[config.mk]
export PLATFORM = ihp-sg13g2
export DESIGN_NAME = extend_arbiter
export DESIGN_NICKNAME = d
export VERILOG_FILES = /design/src/rtl/extend_pkg.sv /design/src/rtl/extend_core.sv /design/src/rtl/extend_arbiter.sv
export SDC_FILE = /design/constraint.sdc
export NUM_CORES = 1
export LEC_CHECK = 0
export ABC_AREA = 1
export BUFFER_PORTS_ARGS = -buffer_cell sg13g2_buf_2
export CAP_MARGIN = 20
export CORE_MARGIN = 30
export CORE_UTILIZATION = 50
export DETAILED_ROUTE_END_ITERATION = 7
export GPL_TIMING_DRIVEN = 0
export PLACE_DENSITY = 0.78
export SLEW_MARGIN = 20
export SYNTH_ARGS = -nofsm -noshare
export SYNTH_HDL_FRONTEND = slang
export SYNTH_HIERARCHICAL = 1
export SYNTH_SLANG_ARGS = --single-unit
export TNS_END_PERCENT = 10
[constraint.sdc]
create_clock -name clk -period 3.4 [get_ports clk]
set_input_delay 0.51 -clock clk [delete_from_list [all_inputs] [get_ports clk]]
set_output_delay 0.51 -clock clk [all_outputs]
set_load 0.01 [all_outputs]
[src/rtl/extend_pkg.sv]
// Shared encodings for the immediate-extension arbiter: extend modes,
// output-stage state encodings and the selected-request bundle.
package extend_pkg;

  // Extend mode encodings carried on reqN_mode
  localparam logic [1:0] MODE_SIGN   = 2'b00;
  localparam logic [1:0] MODE_ZERO   = 2'b01;
  localparam logic [1:0] MODE_UPPER  = 2'b10;
  localparam logic [1:0] MODE_BRANCH = 2'b11;

  // Output-stage state: EMPTY has no result, FULL presents out_data
  localparam logic [0:0] ST_EMPTY = 1'b0;
  localparam logic [0:0] ST_FULL  = 1'b1;

  // Requester index used for out_src and the round-robin pointer
  localparam logic REQ_0 = 1'b0;
  localparam logic REQ_1 = 1'b1;

  // Immediate plus mode as presented to the extension core
  typedef struct packed {
    logic [15:0] data;
    logic [1:0]  mode;
  } ext_req_t;

endpackage

[src/rtl/extend_core.sv]
// Combinational immediate extension: 16-bit immediate plus mode in,
// 32-bit extended value out.
module extend_core
  import extend_pkg::*;
(
  input  logic [15:0] i_data,
  input  logic [1:0]  i_mode,
  output logic [31:0] o_data
);

  // Select the extension form for the requested mode
  always_comb begin
    o_data = 32'h0000_0000;
    case (i_mode)
      MODE_SIGN:   o_data = {{16{i_data[15]}}, i_data};
      MODE_ZERO:   o_data = {16'h0000, i_data};
      MODE_UPPER:  o_data = {i_data, 16'h0000};
      MODE_BRANCH: o_data = {{14{i_data[15]}}, i_data, 2'b00};
      default:     o_data = 32'h0000_0000;
    endcase
  end

endmodule

[src/rtl/extend_arbiter.sv]
// Two-requester round-robin arbiter feeding a single immediate-extension
// core, with a one-entry registered output stage (ready/valid on both sides).
module extend_arbiter
  import extend_pkg::*;
(
  input  logic        clk,
  input  logic        reset,
  input  logic        req0_valid,
  input  logic [15:0] req0_data,
  input  logic [1:0]  req0_mode,
  output logic        req0_ready,
  input  logic        req1_valid,
  input  logic [15:0] req1_data,
  input  logic [1:0]  req1_mode,
  output logic        req1_ready,
  output logic        out_valid,
  input  logic        out_ready,
  output logic [31:0] out_data,
  output logic        out_src,
  output logic [7:0]  served0,
  output logic [7:0]  served1
);

  logic [0:0]  r_state;
  logic [0:0]  w_state_next;
  logic [31:0] r_out_data;
  logic        r_out_src;
  logic        r_last_grant;
  logic [7:0]  r_served0;
  logic [7:0]  r_served1;

  logic        w_can_load;
  logic        w_gnt0;
  logic        w_gnt1;
  logic        w_acc0;
  logic        w_acc1;
  logic        w_accept;
  logic        w_drain;
  ext_req_t    w_sel;
  logic [31:0] w_ext_data;

  // The stage can take a new result when empty or being drained this cycle
  assign w_can_load = (r_state == ST_EMPTY) || out_ready;

  // Round-robin grant: a lone requester wins, a tie goes to the one not served last
  always_comb begin
    w_gnt0 = 1'b0;
    w_gnt1 = 1'b0;
    if (req0_valid && req1_valid) begin
      w_gnt0 = (r_last_grant == REQ_1);
      w_gnt1 = (r_last_grant == REQ_0);
    end else begin
      w_gnt0 = req0_valid;
      w_gnt1 = req1_valid;
    end
  end

  assign req0_ready = w_gnt0 && w_can_load;
  assign req1_ready = w_gnt1 && w_can_load;
  assign w_acc0     = req0_ready && req0_valid;
  assign w_acc1     = req1_ready && req1_valid;
  assign w_accept   = w_acc0 || w_acc1;
  assign w_drain    = (r_state == ST_FULL) && out_ready;

  // Route the granted requester into the single extension core
  always_comb begin
    w_sel.data = req0_data;
    w_sel.mode = req0_mode;
    if (w_gnt1) begin
      w_sel.data = req1_data;
      w_sel.mode = req1_mode;
    end
  end

  extend_core u_extend_core (
    .i_data (w_sel.data),
    .i_mode (w_sel.mode),
    .o_data (w_ext_data)
  );

  // Output-stage state transitions: accept fills, drain without accept empties
  always_comb begin
    w_state_next = r_state;
    case (r_state)
      ST_EMPTY: if (w_accept) w_state_next = ST_FULL;
      ST_FULL:  if (w_drain && !w_accept) w_state_next = ST_EMPTY;
      default:  w_state_next = ST_EMPTY;
    endcase
  end

  // State register; reset discards any held result
  always_ff @(posedge clk or posedge reset) begin
    if (reset) begin
      r_state <= ST_EMPTY;
    end else begin
      r_state <= w_state_next;
    end
  end

  // Result and source capture on the accepting edge; held otherwise
  always_ff @(posedge clk or posedge reset) begin
    if (reset) begin
      r_out_data <= 32'h0000_0000;
      r_out_src  <= REQ_0;
    end else if (w_accept) begin
      r_out_data <= w_ext_data;
      r_out_src  <= w_acc1 ? REQ_1 : REQ_0;
    end
  end

  // Round-robin pointer moves only on an accepted transfer; starts at 1 so req0 wins the first tie
  always_ff @(posedge clk or posedge reset) begin
    if (reset) begin
      r_last_grant <= REQ_1;
    end else if (w_accept) begin
      r_last_grant <= w_acc1 ? REQ_1 : REQ_0;
    end
  end

  // Per-requester accepted-transfer counters, wrapping at 8 bits
  always_ff @(posedge clk or posedge reset) begin
    if (reset) begin
      r_served0 <= 8'd0;
      r_served1 <= 8'd0;
    end else begin
      if (w_acc0) r_served0 <= r_served0 + 8'd1;
      if (w_acc1) r_served1 <= r_served1 + 8'd1;
    end
  end

  assign out_valid = (r_state == ST_FULL);
  assign out_data  = r_out_data;
  assign out_src   = r_out_src;
  assign served0   = r_served0;
  assign served1   = r_served1;

endmodule

* Word level (Yosys, flattened, before mapping)
Index checks and enable logic that the tools add are counted.
W data, S select, Z words.
** Storage, ports and cells
- Register bits after elaboration :: 51
- Bits of input ports :: 41
- Output and inout bits :: 52
- Logic and storage cells :: 32
** Cells by class
- $add $sub $neg :: 2
- Eq/ne operators :: 3
- Multiplexer cells :: 8
- Bitwise gates (word level) :: 2
- Reductions and logical operators :: 11
** Operators with widths (number)
- $pmux W32 S4 :: 1
- $mux W18 :: 1
- $add A8 B1 Y8 const B :: 2
- $logic_and A1 B1 Y1 :: 7
- $mux W1 :: 5
- $eq A2 B2 Y1 const B :: 2
- $eq A2 B1 Y1 const B :: 1
- $logic_not A2 Y1 :: 1
- $logic_or A1 B1 Y1 :: 2
- $not A1 Y1 :: 2
- $pmux W1 S2 :: 1
- $logic_not A1 Y1 :: 1

* Depth between registers and ports, before layout
Gate-level depths: netlist of run 1.
- Depth in word-level cells :: 9
- Depth in mapped cells :: 14
- Gate-level depth less buffers :: 11

* Modules after synthesis
The synthesis of run 1 kept the hierarchy.
** Modules (own cells, without submodules)
- extend_arbiter :: instances 1, cells an instance 239, area each 4525.1 µm², seq. area each 2498.4 µm²
- extend_core :: instances 1, cells an instance 83, area each 733.0 µm², seq. area each 0.0 µm²

* Worst setup path before layout of run 1
OpenSTA, ideal clock, no wires.
- Kind :: input to register
- Start point :: in req0_valid
- End point :: reg r_out_data[29] (netlist: out_data[29])
- Library setup time :: 0.126 ns
- Data arrival time :: 1.372 ns
- Required time :: 3.274 ns
- Slack :: 1.902 ns
- Stages :: 11
- Buffers on the path :: 3
- Cells stage by stage :: nand2_2 > nand2_2 > buf_8 > mux2_1 > buf_8 > nand2_2 > nand3_1 > buf_4 > nand2_2 > nand2_1 > o21ai_1
** RTL lines
- from (decl) :: RTL line extend_arbiter.sv:8 : input logic req0_valid,
- to (signal assigned) :: RTL line extend_arbiter.sv:106 : r_out_data <= w_ext_data;
- to (decl) :: RTL line extend_arbiter.sv:26 : logic [31:0] r_out_data;

==> impl_metrics.csv, run 1 <==
group,metric,value,unit
floorplanning,io_pins,93,
route,first_pass_iters,4,
clock_tree,cts_resized,0,
layout,num_antenna_cells,0,
clock_tree,clock_path_buffers,2,
route,drc,0,
layout,area_growth,22.0,%
worst_setup_path,crit_fanout,8,
logic_synthesis,synth_area_per_cell,16.3,sq um
worst_setup_path,start_kind,"primary input",
power,power_density,288,mW/mm^2
global_routing,grt_overflow_total,0,
layout,postLayoutCellArea,0.00642,sq mm
route,post_drt_wl_per_cell,26.0,um
global_routing,grt_pass1_wl,17.6,mm
power,power.leakage,291,nW
timing,skew,0.00639,ns
timing,finalCriticalPeriod,2.29,ns
placed_design,placed_area,0.00626,sq mm
clock_tree,hold_buffers,0,
global_routing,antenna_found_initial,0,
global_routing,grt_usage,0.0606,
timing,max_freq,436,MHz
logic_synthesis,ys_seq_area_frac,0.475,
logic_synthesis,synth_compound_area_frac,0.0870,
global_routing,busiest_layer,"Metal2",
placed_design,gp_congestion,0.568,
timing,period_share,0.675,
floorplanning,rows,27,
worst_setup_path,startpoint,"req0_valid",
logic_synthesis,muxShareOfSynthArea,0.0621,
logic_synthesis,ys_seq_elements,51,
layout,final_cells,451,
worst_setup_path,critPathSlowestCell,"mux2_1",
layout,nFillCells,573,
global_routing,use_metal4,0,
global_routing,grt_util_metal3,0.106,
global_routing,grt_max_degree,9,
logic_synthesis,yosysWarnings,4,
power,irDropWorstVdd,3180,uV
timing,drv_fanout,0,
timing,setup_tns,0,ns
worst_setup_path,worstSetupPathType,"primary input to flip-flop",
logic_synthesis,synth.distinct_cells,24,
worst_setup_path,rrSetupSlack,1.23,ns
logic_synthesis,synth_comb_area_leader,"simple AND/OR/NAND/NOR gates",
logic_synthesis,syn-cell-area,0.00526,sq mm
placed_design,hpwlAfterDp,9.86,mm
clock_tree,root_buffer,"buf_4",
clock_tree,cts.htree.levels,3,
global_routing,grt_pass1_vias,2583,
logic_synthesis,synth-simple-area-share,0.205,
route,drtIter0Drc,100,
layout,nets,489,
job,max-cap-violations,0,
worst_setup_path,path_cells,"buf_2, nand2_2, nand2_2, buf_8, buf_1, mux2_1, buf_8, buf_1, inv_8, buf_1, nand2_2, nand3_1, buf_4, buf_1, nand2_2, nand2_2, o21ai_1",
timing,slew_viol_final,0,
worst_setup_path,worstPathArrival,2.40,ns
floorplanning,core_area,0.0104,sq mm
route,via_count,2362,
clock_tree,cts_made_buffers,9,
floorplanning,die_w,163,um
logic_synthesis,synth.net_count,363,
hold_path,min_path_type,"flip-flop to flip-flop",
clock_tree,clk_pin_slew,0.05,ns
placed_design,port_buffers,92,
timing,finalSetupViolCount,0,
floorplanning,die_h,163,um
placed_design,dp.cells,437,
floorplanning,start_util,0.504,
clock_tree,cts_setup_buffers,0,
run_status,status,"finished clean",
clock_tree,cts.sinks,51,
worst_setup_path,cpMostUsedCell,"nand2_2",
timing,hold_viol_final,0,
logic_synthesis,synth_xor_area_frac,0.0386,
clock_tree,cts_tree,"done",
timing,rsz0062_at_grt,"false",
worst_setup_path,r2r_cells,17,
floorplanning,taps,0,
route,wl,11.7,mm
worst_setup_path,critPathCaptureType,"flip-flop",
route,vias_per_cell,5.24,
floorplanning,dieArea,0.0264,sq mm
clock_tree,clk_latency,0.23,ns
worst_setup_path,r2r-start,"r_last_grant",
worst_setup_path,cpPeakStageDelay,0.23,ns
global_routing,metal2_usage,0.139,
timing,worst_slew_pin_slew,0.411,ns
worst_setup_path,cp-endpoint,"out_data[21]",
logic_synthesis,ys.flop_type,"dfrbpq_1",
worst_setup_path,reg2reg_to,"out_data[21]",
logic_synthesis,postSynthCellCount,322,
layout,layout-drive-gt1-share,0.361,
timing,relSlewSlack,0.836,
worst_setup_path,worst_ep_required_time,3.51,ns
route,detail-route-antenna-nets,0,
==> cell type report <==
type / count / area [sq um] / area share
multi-input cells: 202 / 2060 / 0.322
plain buffers: 14 / 361 / 0.0563
inverters: 55 / 334 / 0.0520
clock inverters: 5 / 27.2 / 0.00424
repair buffers: 115 / 1000 / 0.156
clock buffers: 9 / 131 / 0.0204
flip-flops and latches: 51 / 2500 / 0.389
==> report_power, final <==
part	total (mW)	switching [mW]	internal [mW]
Sequential	1.10	0.0695	1.03
Combinational	0.512	0.266	0.246
Clock	0.235	0.132	0.102
==> cell usage in the layout, fill, tap and decap left out <==
cell type	Yosys	layout
buf_16	4	4
nor2b_1	2	2
mux2_1	18	18
buf_1	2	25
o21ai_1	48	48
buf_2	1	93
a21oi_1	1	1
buf_8	6	6
nand2_2	43	43
xnor2_1	11	11
nor2_1	7	7
nand3_1	17	17
xor2_1	3	3
a21o_1	1	1
dfrbpq_1	51	51
nand2_1	44	44
nor2_2	2	2
nor3_1	3	3
buf_4	1	10
nand2b_1	1	1
inv_8	1	1
and2_1	1	1
inv_4	4	4
inv_1	50	55
==> registers in the layout (all words and copies together) (netlist names) <==
name / flops
out_data: 32
served0: 8
served1: 8
out_src: 1
out_valid: 1
r_last_grant: 1
==> synthesized netlist by cell type, types with 2 or more instances <==
cell type | instances | area [sq um]
buf_1 | 2 | 14.5
inv_4 | 4 | 43.5
mux2_1 | 18 | 327
nand2_2 | 43 | 468
buf_16 | 4 | 181
o21ai_1 | 48 | 435
xor2_1 | 3 | 43.5
nand3_1 | 17 | 154
xnor2_1 | 11 | 160
nor3_1 | 3 | 27.2
nor2_2 | 2 | 21.8
nor2b_1 | 2 | 18.1
buf_8 | 6 | 142
dfrbpq_1 | 51 | 2500
nor2_1 | 7 | 50.8
inv_1 | 50 | 272
nand2_1 | 44 | 319
==> worst max-delay path: cells and delay by family <==
kind,cells,cell delay (ns)
simple gates,6,0.41
compound gates,1,0.06
mux,1,0.23
buf+inv,9,1.18
==> metrics by stage <==
step / setup slack [ns] / utilization / power (mW) / hold WS, ns
floorplan: 1.79 / - / 1.40 / 0.285
global placement: 1.42 / 0.584 / 1.61 / 0.268
detailed placement: 0.897 / 0.600 / 1.64 / 0.275
CTS: 1.13 / 0.615 / 1.87 / 0.296
global route: 0.991 / 0.615 / 1.95 / 0.307
finish: 1.11 / 0.615 / 1.85 / 0.290
==> per-layer routing <==
metal / part of all wire / wire length [um] / vias up
Metal1: - / - / 1304
Metal2: 0.49 / 5750 / 1024
Metal3: 0.49 / 5790 / 34
Metal4: 0.014 / 161 / 0
Metal5: 0 / 0 / -
==> kinds of logic (layout without fill, tap and decap cells) <==
logic type | Yosys count | in the layout
simple gates | 120 | 120
buf+inv | 69 | 198
flops | 51 | 51
compound gates | 50 | 50
mux | 18 | 18
xor+xnor | 14 | 14
==> worst min path at each step <==
stage                from    endpoint  cells past startpoint  slack (ns)
2_1_floorplan  served1[7]  served1[7]                      1        0.29
3_3_place_gp   served1[7]  served1[7]                      1        0.27
3_5_place_dp   served1[7]  served1[7]                      1        0.28
4_1_cts        served1[7]  served1[7]                      1        0.30
5_1_grt        served1[7]  served1[7]                      1        0.31
6_report       served1[7]  served1[7]                      1        0.29
Power figures use the tool's default switching activity.
==> run 2, diff against run 1 <==
CORE_UTILIZATION = 48   (was 50)
clock period = 1.9 ns   (was 3.4 ns; I/O delays follow)
==> run 2 against run 1 <==
First-iteration DRC count shrank 1.0%. Global-route usage is 0.23 points lower. Register-to-register slack lost 1.1 ns. Clock power rose by 76%. Combinational power is 81% higher. Sequential power increased by 79%. Clock skew fell by 0.0030 ns. Via count rose by 2.2%. Largest cell class unchanged. Design area grew 0.34%. Clock-buffer cell count stayed put.
==> impl_metrics.csv, run 2 (synthesis results as in run 1) <==
group,metric,value,unit
worst_setup_path,critPathBufInv,5,
worst_setup_path,worstPathArrival,1.88,ns
worst_setup_path,cpMostUsedCell,"nand2_2",
timing,finalSetupViolCount,0,
worst_setup_path,rrSetupSlack,0.12,ns
worst_setup_path,critPathTopFamily,"buffers and inverters",
job,max-cap-violations,0,
clock_tree,cts_tree,"done",
placed_design,port_buffers,92,
worst_setup_path,critPathCaptureType,"flip-flop",
power,power.switching,835,uW
floorplanning,core_area,0.0106,sq mm
route,first_pass_iters,4,
worst_setup_path,r2r-start,"r_last_grant",
power,power_density,514,mW/mm^2
power,p_int,2.47,mW
placed_design,placed_area,0.00626,sq mm
route,via_count,2414,
floorplanning,die_h,165,um
timing,skew,0.00337,ns
route,detail-route-antenna-nets,0,
timing,relSlewSlack,0.841,
worst_setup_path,cpPeakStageDelay,0.29,ns
placed_design,gp_congestion,0.576,
run_status,status,"finished clean",
power,pwr-share-comb,0.280,
clock_tree,root_buffer,"buf_4",
worst_setup_path,r2r_cells,12,
clock_tree,hold_buffers,0,
timing,setup_ws,0.125,ns
timing,max_freq,563,MHz
floorplanning,taps,0,
worst_setup_path,path_cells,"inv_4, nand2_2, nand2_2, buf_8, buf_2, mux2_1, buf_8, buf_1, nand2_1, o21ai_1, nand2_2, o21ai_1",
clock_tree,clock_path_buffers,2,
hold_path,min_path_type,"primary input to flip-flop",
layout,num_antenna_cells,0,
clock_tree,clk_pin_slew,0.05,ns
route,post_drt_wl_per_cell,25.9,um
layout,nets,490,
hold_path,holdPathStages,3,
timing,finalCriticalPeriod,1.78,ns
route,vias_per_cell,5.34,
power,irDropWorstVdd,10800,uV
route,drtIter0Drc,99,
layout,largest_reg_flops,32,
clock_tree,cts_made_buffers,9,
route,wl,11.7,mm
global_routing,grt_overflow_total,0,
floorplanning,rows,27,
timing,worst_slew_pin_slew,0.399,ns
worst_setup_path,start_kind,"flip-flop",
floorplanning,dieArea,0.0271,sq mm
timing,hold_viol_final,0,
global_routing,grt_pass1_wl,17.2,mm
timing,setup_tns,0,ns
floorplanning,die_w,165,um
clock_tree,clk_latency,0.23,ns
global_routing,antenna_found_initial,0,
floorplanning,start_util,0.495,
route,drc,0,
layout,layout-drive-gt1-share,0.372,
global_routing,grt_max_degree,9,
timing,whs,0.250,ns
hold_path,hold_end,"out_valid",
worst_setup_path,worst_ep_required_time,2.00,ns
global_routing,grt_pass1_vias,2573,
global_routing,grt_usage,0.0583,
placed_design,dp_slack,-0.403,ns
layout,final_common_cell,"buf_2",
power,sw_frac_of_total,0.252,
placed_design,hpwlAfterDp,9.94,mm
timing,rsz0062_at_grt,"false",
timing,slew_viol_final,0,
layout,postLayoutCellArea,0.00644,sq mm
clock_tree,cts.sinks,51,
clock_tree,cts.htree.levels,3,
layout,area_growth,22.5,%
power,p_clk_frac,0.125,
worst_setup_path,worstSetupPathType,"flip-flop to flip-flop",
layout,final_cell_mix,"buf_2 (97), inv_1 (55), dfrbpq_1 (51)",
floorplanning,io_pins,93,
power,power.leakage,301,nW
worst_setup_path,reg2reg_to,"out_data[6]",
timing,period_share,0.934,
worst_setup_path,critPathSlowestCell,"nand2_1",
power,pwr-share-seq,0.596,
timing,drv_fanout,0,
worst_setup_path,crit_fanout,8,
hold_path,min_from,"req1_valid",
==> run 2: final cells by class <==
cell class,instances,area [sq um]
timing repair buffer,116,1020
clock buffer,9,131
buffer,14,361
multi-input combinational,202,2060
fill,586,4190
inverter,55,334
clock inverter,5,27.2
sequential,51,2500
==> run 2: per-layer routing <==
| layer | routed length, um | vias up | global-route usage |
|---|---|---|---|
| Metal3 | 5740 | 37 | 0.102 |
| Metal5 | 7 | - | 0 |
| Metal4 | 182 | 2 | 0.000675 |
| Metal2 | 5780 | 1073 | 0.134 |
| Metal1 | - | 1302 | - |
==> run 2: how the worst max path moves through the flow <==
| stage | start | end | depth (start not counted) |
|---|---|---|---|
| final | r_last_grant | out_data[6] | 12 |
| after global routing | r_last_grant | out_data[21] | 17 |
| after CTS | r_last_grant | out_data[24] | 17 |
| after detailed placement | req0_valid | out_data[24] | 17 |
| after global placement | reset | out_data[6] | 2 |
| after floorplan | reset | out_data[0] | 1 |
==> run 2: through the flow <==
stage | power [mW] | util | std cells
CTS | 3.35 | 0.605 | 452
global placement | 2.88 | 0.573 | 414
detailed placement | 2.93 | 0.589 | 437
global route | 3.48 | 0.606 | 452
floorplan | 2.51 | - | 322
finish | 3.31 | 0.606 | 452
==> run 2: timing repair <==
action / 4_1_cts / 5_1_grt
setup endpoints to repair: 10 / 8
cloned: 0 / 0
gates resized for setup: 3 / 3
setup buffers: 1 / 0
==> run 2: power by group through the flow <==
stage               sequential, mW  combinational, mW  clock [mW]
floorplan                     2.03              0.472           0
global placement              1.98              0.895           0
detailed placement            1.99              0.939           0
CTS                           1.97              0.945       0.433
global route                  2.00               1.02       0.468
finish                        1.97              0.925       0.413
==> run 2: worst register-to-register path: cells and delay by family, from the launching register on <==
kind / cells / stage delay [ns]
buffers and inverters: 5 / 0.52
and+or+nand+nor: 4 / 0.47
AOI/OAI and AO/OA: 2 / 0.27
DFF: 1 / 0.22
muxes: 1 / 0.18
==> run 3, diff against run 2 <==
CORE_UTILIZATION = 50   (was 48)
clock period = 1.7 ns   (was 1.9 ns; I/O delays follow)
==> run 3 against run 2 <==
Non-clock buffer count unchanged. Sequential share of layout area down 0.25 points. Cell count is the same. Routed wire length grew 0.43%. Sequential power rose by 12%. Design area rose by 0.73%. Register-to-register slack got worse by 0.02 ns. Critical path depth up 5. Sequential cell count is the same.
==> impl_metrics.csv, run 3 (synthesis results as in run 1) <==
group,metric,value,unit
power,power.leakage,288,nW
worst_setup_path,worstPathArrival,1.71,ns
power,irDropWorstVdd,6330,uV
worst_setup_path,cpPeakStageDelay,0.20,ns
clock_tree,clock_path_buffers,2,
placed_design,hpwlAfterDp,9.86,mm
floorplanning,dieArea,0.0264,sq mm
timing,period_share,0.939,
route,post_drt_wl_per_cell,26.0,um
floorplanning,die_h,163,um
clock_tree,cts.htree.levels,3,
timing,finalSetupViolCount,0,
worst_setup_path,worstSetupPathType,"flip-flop to flip-flop",
floorplanning,core_area,0.0104,sq mm
global_routing,grt_pass1_wl,17.6,mm
clock_tree,cts.sinks,51,
route,wl,11.8,mm
route,wl_metal2,5.76,mm
route,first_pass_iters,4,
placed_design,gp_congestion,0.568,
timing,max_freq,626,MHz
timing,slew_viol_final,0,
worst_setup_path,critPathCaptureType,"flip-flop",
worst_setup_path,cpMostUsedCell,"nand2_2",
clock_tree,clk_latency,0.24,ns
timing,hold_viol_final,0,
clock_tree,cts_tree,"done",
clock_tree,root_buffer,"buf_4",
power,power_density,573,mW/mm^2
layout,final_cell_mix,"buf_2 (96), inv_1 (54), dfrbpq_1 (50)",
worst_setup_path,critPathSlowestCell,"dfrbpq_2",
route,via_count,2365,
clock_tree,hold_buffers,0,
layout,largest_reg_flops,32,
worst_setup_path,critPathBufInv,9,
placed_design,port_buffers,92,
layout,final_common_cell,"buf_2",
worst_setup_path,worst_ep_required_time,1.81,ns
worst_setup_path,critPathTopFamily,"buffers and inverters",
global_routing,grt_pass1_vias,2585,
route,wl_metal3,5.80,mm
timing,finalCriticalPeriod,1.60,ns
route,dr_wl_metal4,195,um
run_status,status,"finished clean",
floorplanning,start_util,0.504,
clock_tree,cts_made_buffers,9,
timing,relSlewSlack,0.905,
route,drc,0,
floorplanning,io_pins,93,
job,max-cap-violations,0,
global_routing,grt_overflow_total,0,
route,top_layer_used,"Metal4",
layout,nets,490,
worst_setup_path,path_cells,"inv_4, nand2_2, nand2_2, buf_8, buf_4, mux2_1, buf_8, buf_4, inv_8, buf_4, nand2_2, nand3_1, buf_4, buf_8, nand2_2, nand2_2, o21ai_1",
timing,worst_slew_pin_slew,0.237,ns
floorplanning,die_w,163,um
timing,setup_tns,0,ns
hold_path,min_path_type,"primary input to flip-flop",
timing,drv_fanout,0,
layout,layout-drive-gt1-share,0.385,
worst_setup_path,start_kind,"flip-flop",
layout,area_growth,23.4,%
timing,whs,0.229,ns
global_routing,antenna_found_initial,0,
timing,skew,0.00752,ns
global_routing,grt_usage,0.0605,
route,vias_per_cell,5.23,
global_routing,grt_max_degree,9,
floorplanning,rows,27,
route,detail-route-antenna-nets,0,
worst_setup_path,crit_fanout,8,
floorplanning,taps,0,
layout,nFillCells,568,
route,drtIter0Drc,79,
clock_tree,clk_pin_slew,0.05,ns
layout,num_antenna_cells,0,
-- run 3: timing repair --
action / CTS / global route
setup endpoints to repair: 31 / 14
pin swaps: 0 / 0
resized for setup: 10 / 8
setup buffers: 1 / 0
-- run 3: final cells by class --
type	instances	area, sq um	share of cell area
buffer	14	361	0.0557
sequential	51	2500	0.385
timing repair buffer	116	1070	0.164
clock inverter	5	27.2	0.00420
inverter	55	336	0.0517
clock buffer	9	131	0.0201
multi-input combinational	202	2060	0.318
-- run 3: worst paths after layout --
path | startpoint | to | slack, ns | cells past startpoint
max | r_last_grant | out_data[21] | 0.10 | 17
min in group asynchronous | reset | served0[7] | 0.41 | 3
min | req1_valid | out_valid | 0.23 | 3
max in group asynchronous | reset | out_data[14] | 0.74 | 5
max reg2reg | r_last_grant | out_data[21] | 0.10 | 17
min reg2reg | served1[7] | served1[7] | 0.29 | 1
-- run 3: report_power, final --
part	total, mW	switching [mW]	internal (mW)
Combinational	1.04	0.536	0.505
Sequential	2.20	0.139	2.07
Clock	0.469	0.265	0.204
Total	3.71	0.940	2.77
-- run 3: layer usage --
| metal | global-route usage | up-vias |
|---|---|---|
| Metal5 | 0 | - |
| Metal4 | 0 | 0 |
| Metal3 | 0.106 | 34 |
| Metal2 | 0.139 | 1026 |
| Metal1 | - | 1305 |
-- run 3: worst register-to-register path: cells and delay by family (launching register included) --
| family | cells | stage delay, ns |
|---|---|---|
| and+or+nand+nor | 6 | 0.28 |
| buffers and inverters | 9 | 0.75 |
| AOI/OAI and AO/OA | 1 | 0.06 |
| DFF | 1 | 0.20 |
| muxes | 1 | 0.19 |
-- run 3: per-stage QoR --
stage          total power, mW  std cells  utilization  worst slack [ns]  instance area [sq um]
2_1_floorplan             2.80        322            -             0.345                   5260
4_1_cts                   3.75        452        0.619            0.0157                   6450
3_5_place_dp              3.27        437        0.600            -0.548                   6260
3_3_place_gp              3.21        414        0.584           -0.0296                   6090
6_report                  3.71        452        0.622             0.104                   6490
5_1_grt                   3.91        452        0.622           -0.0137                   6490
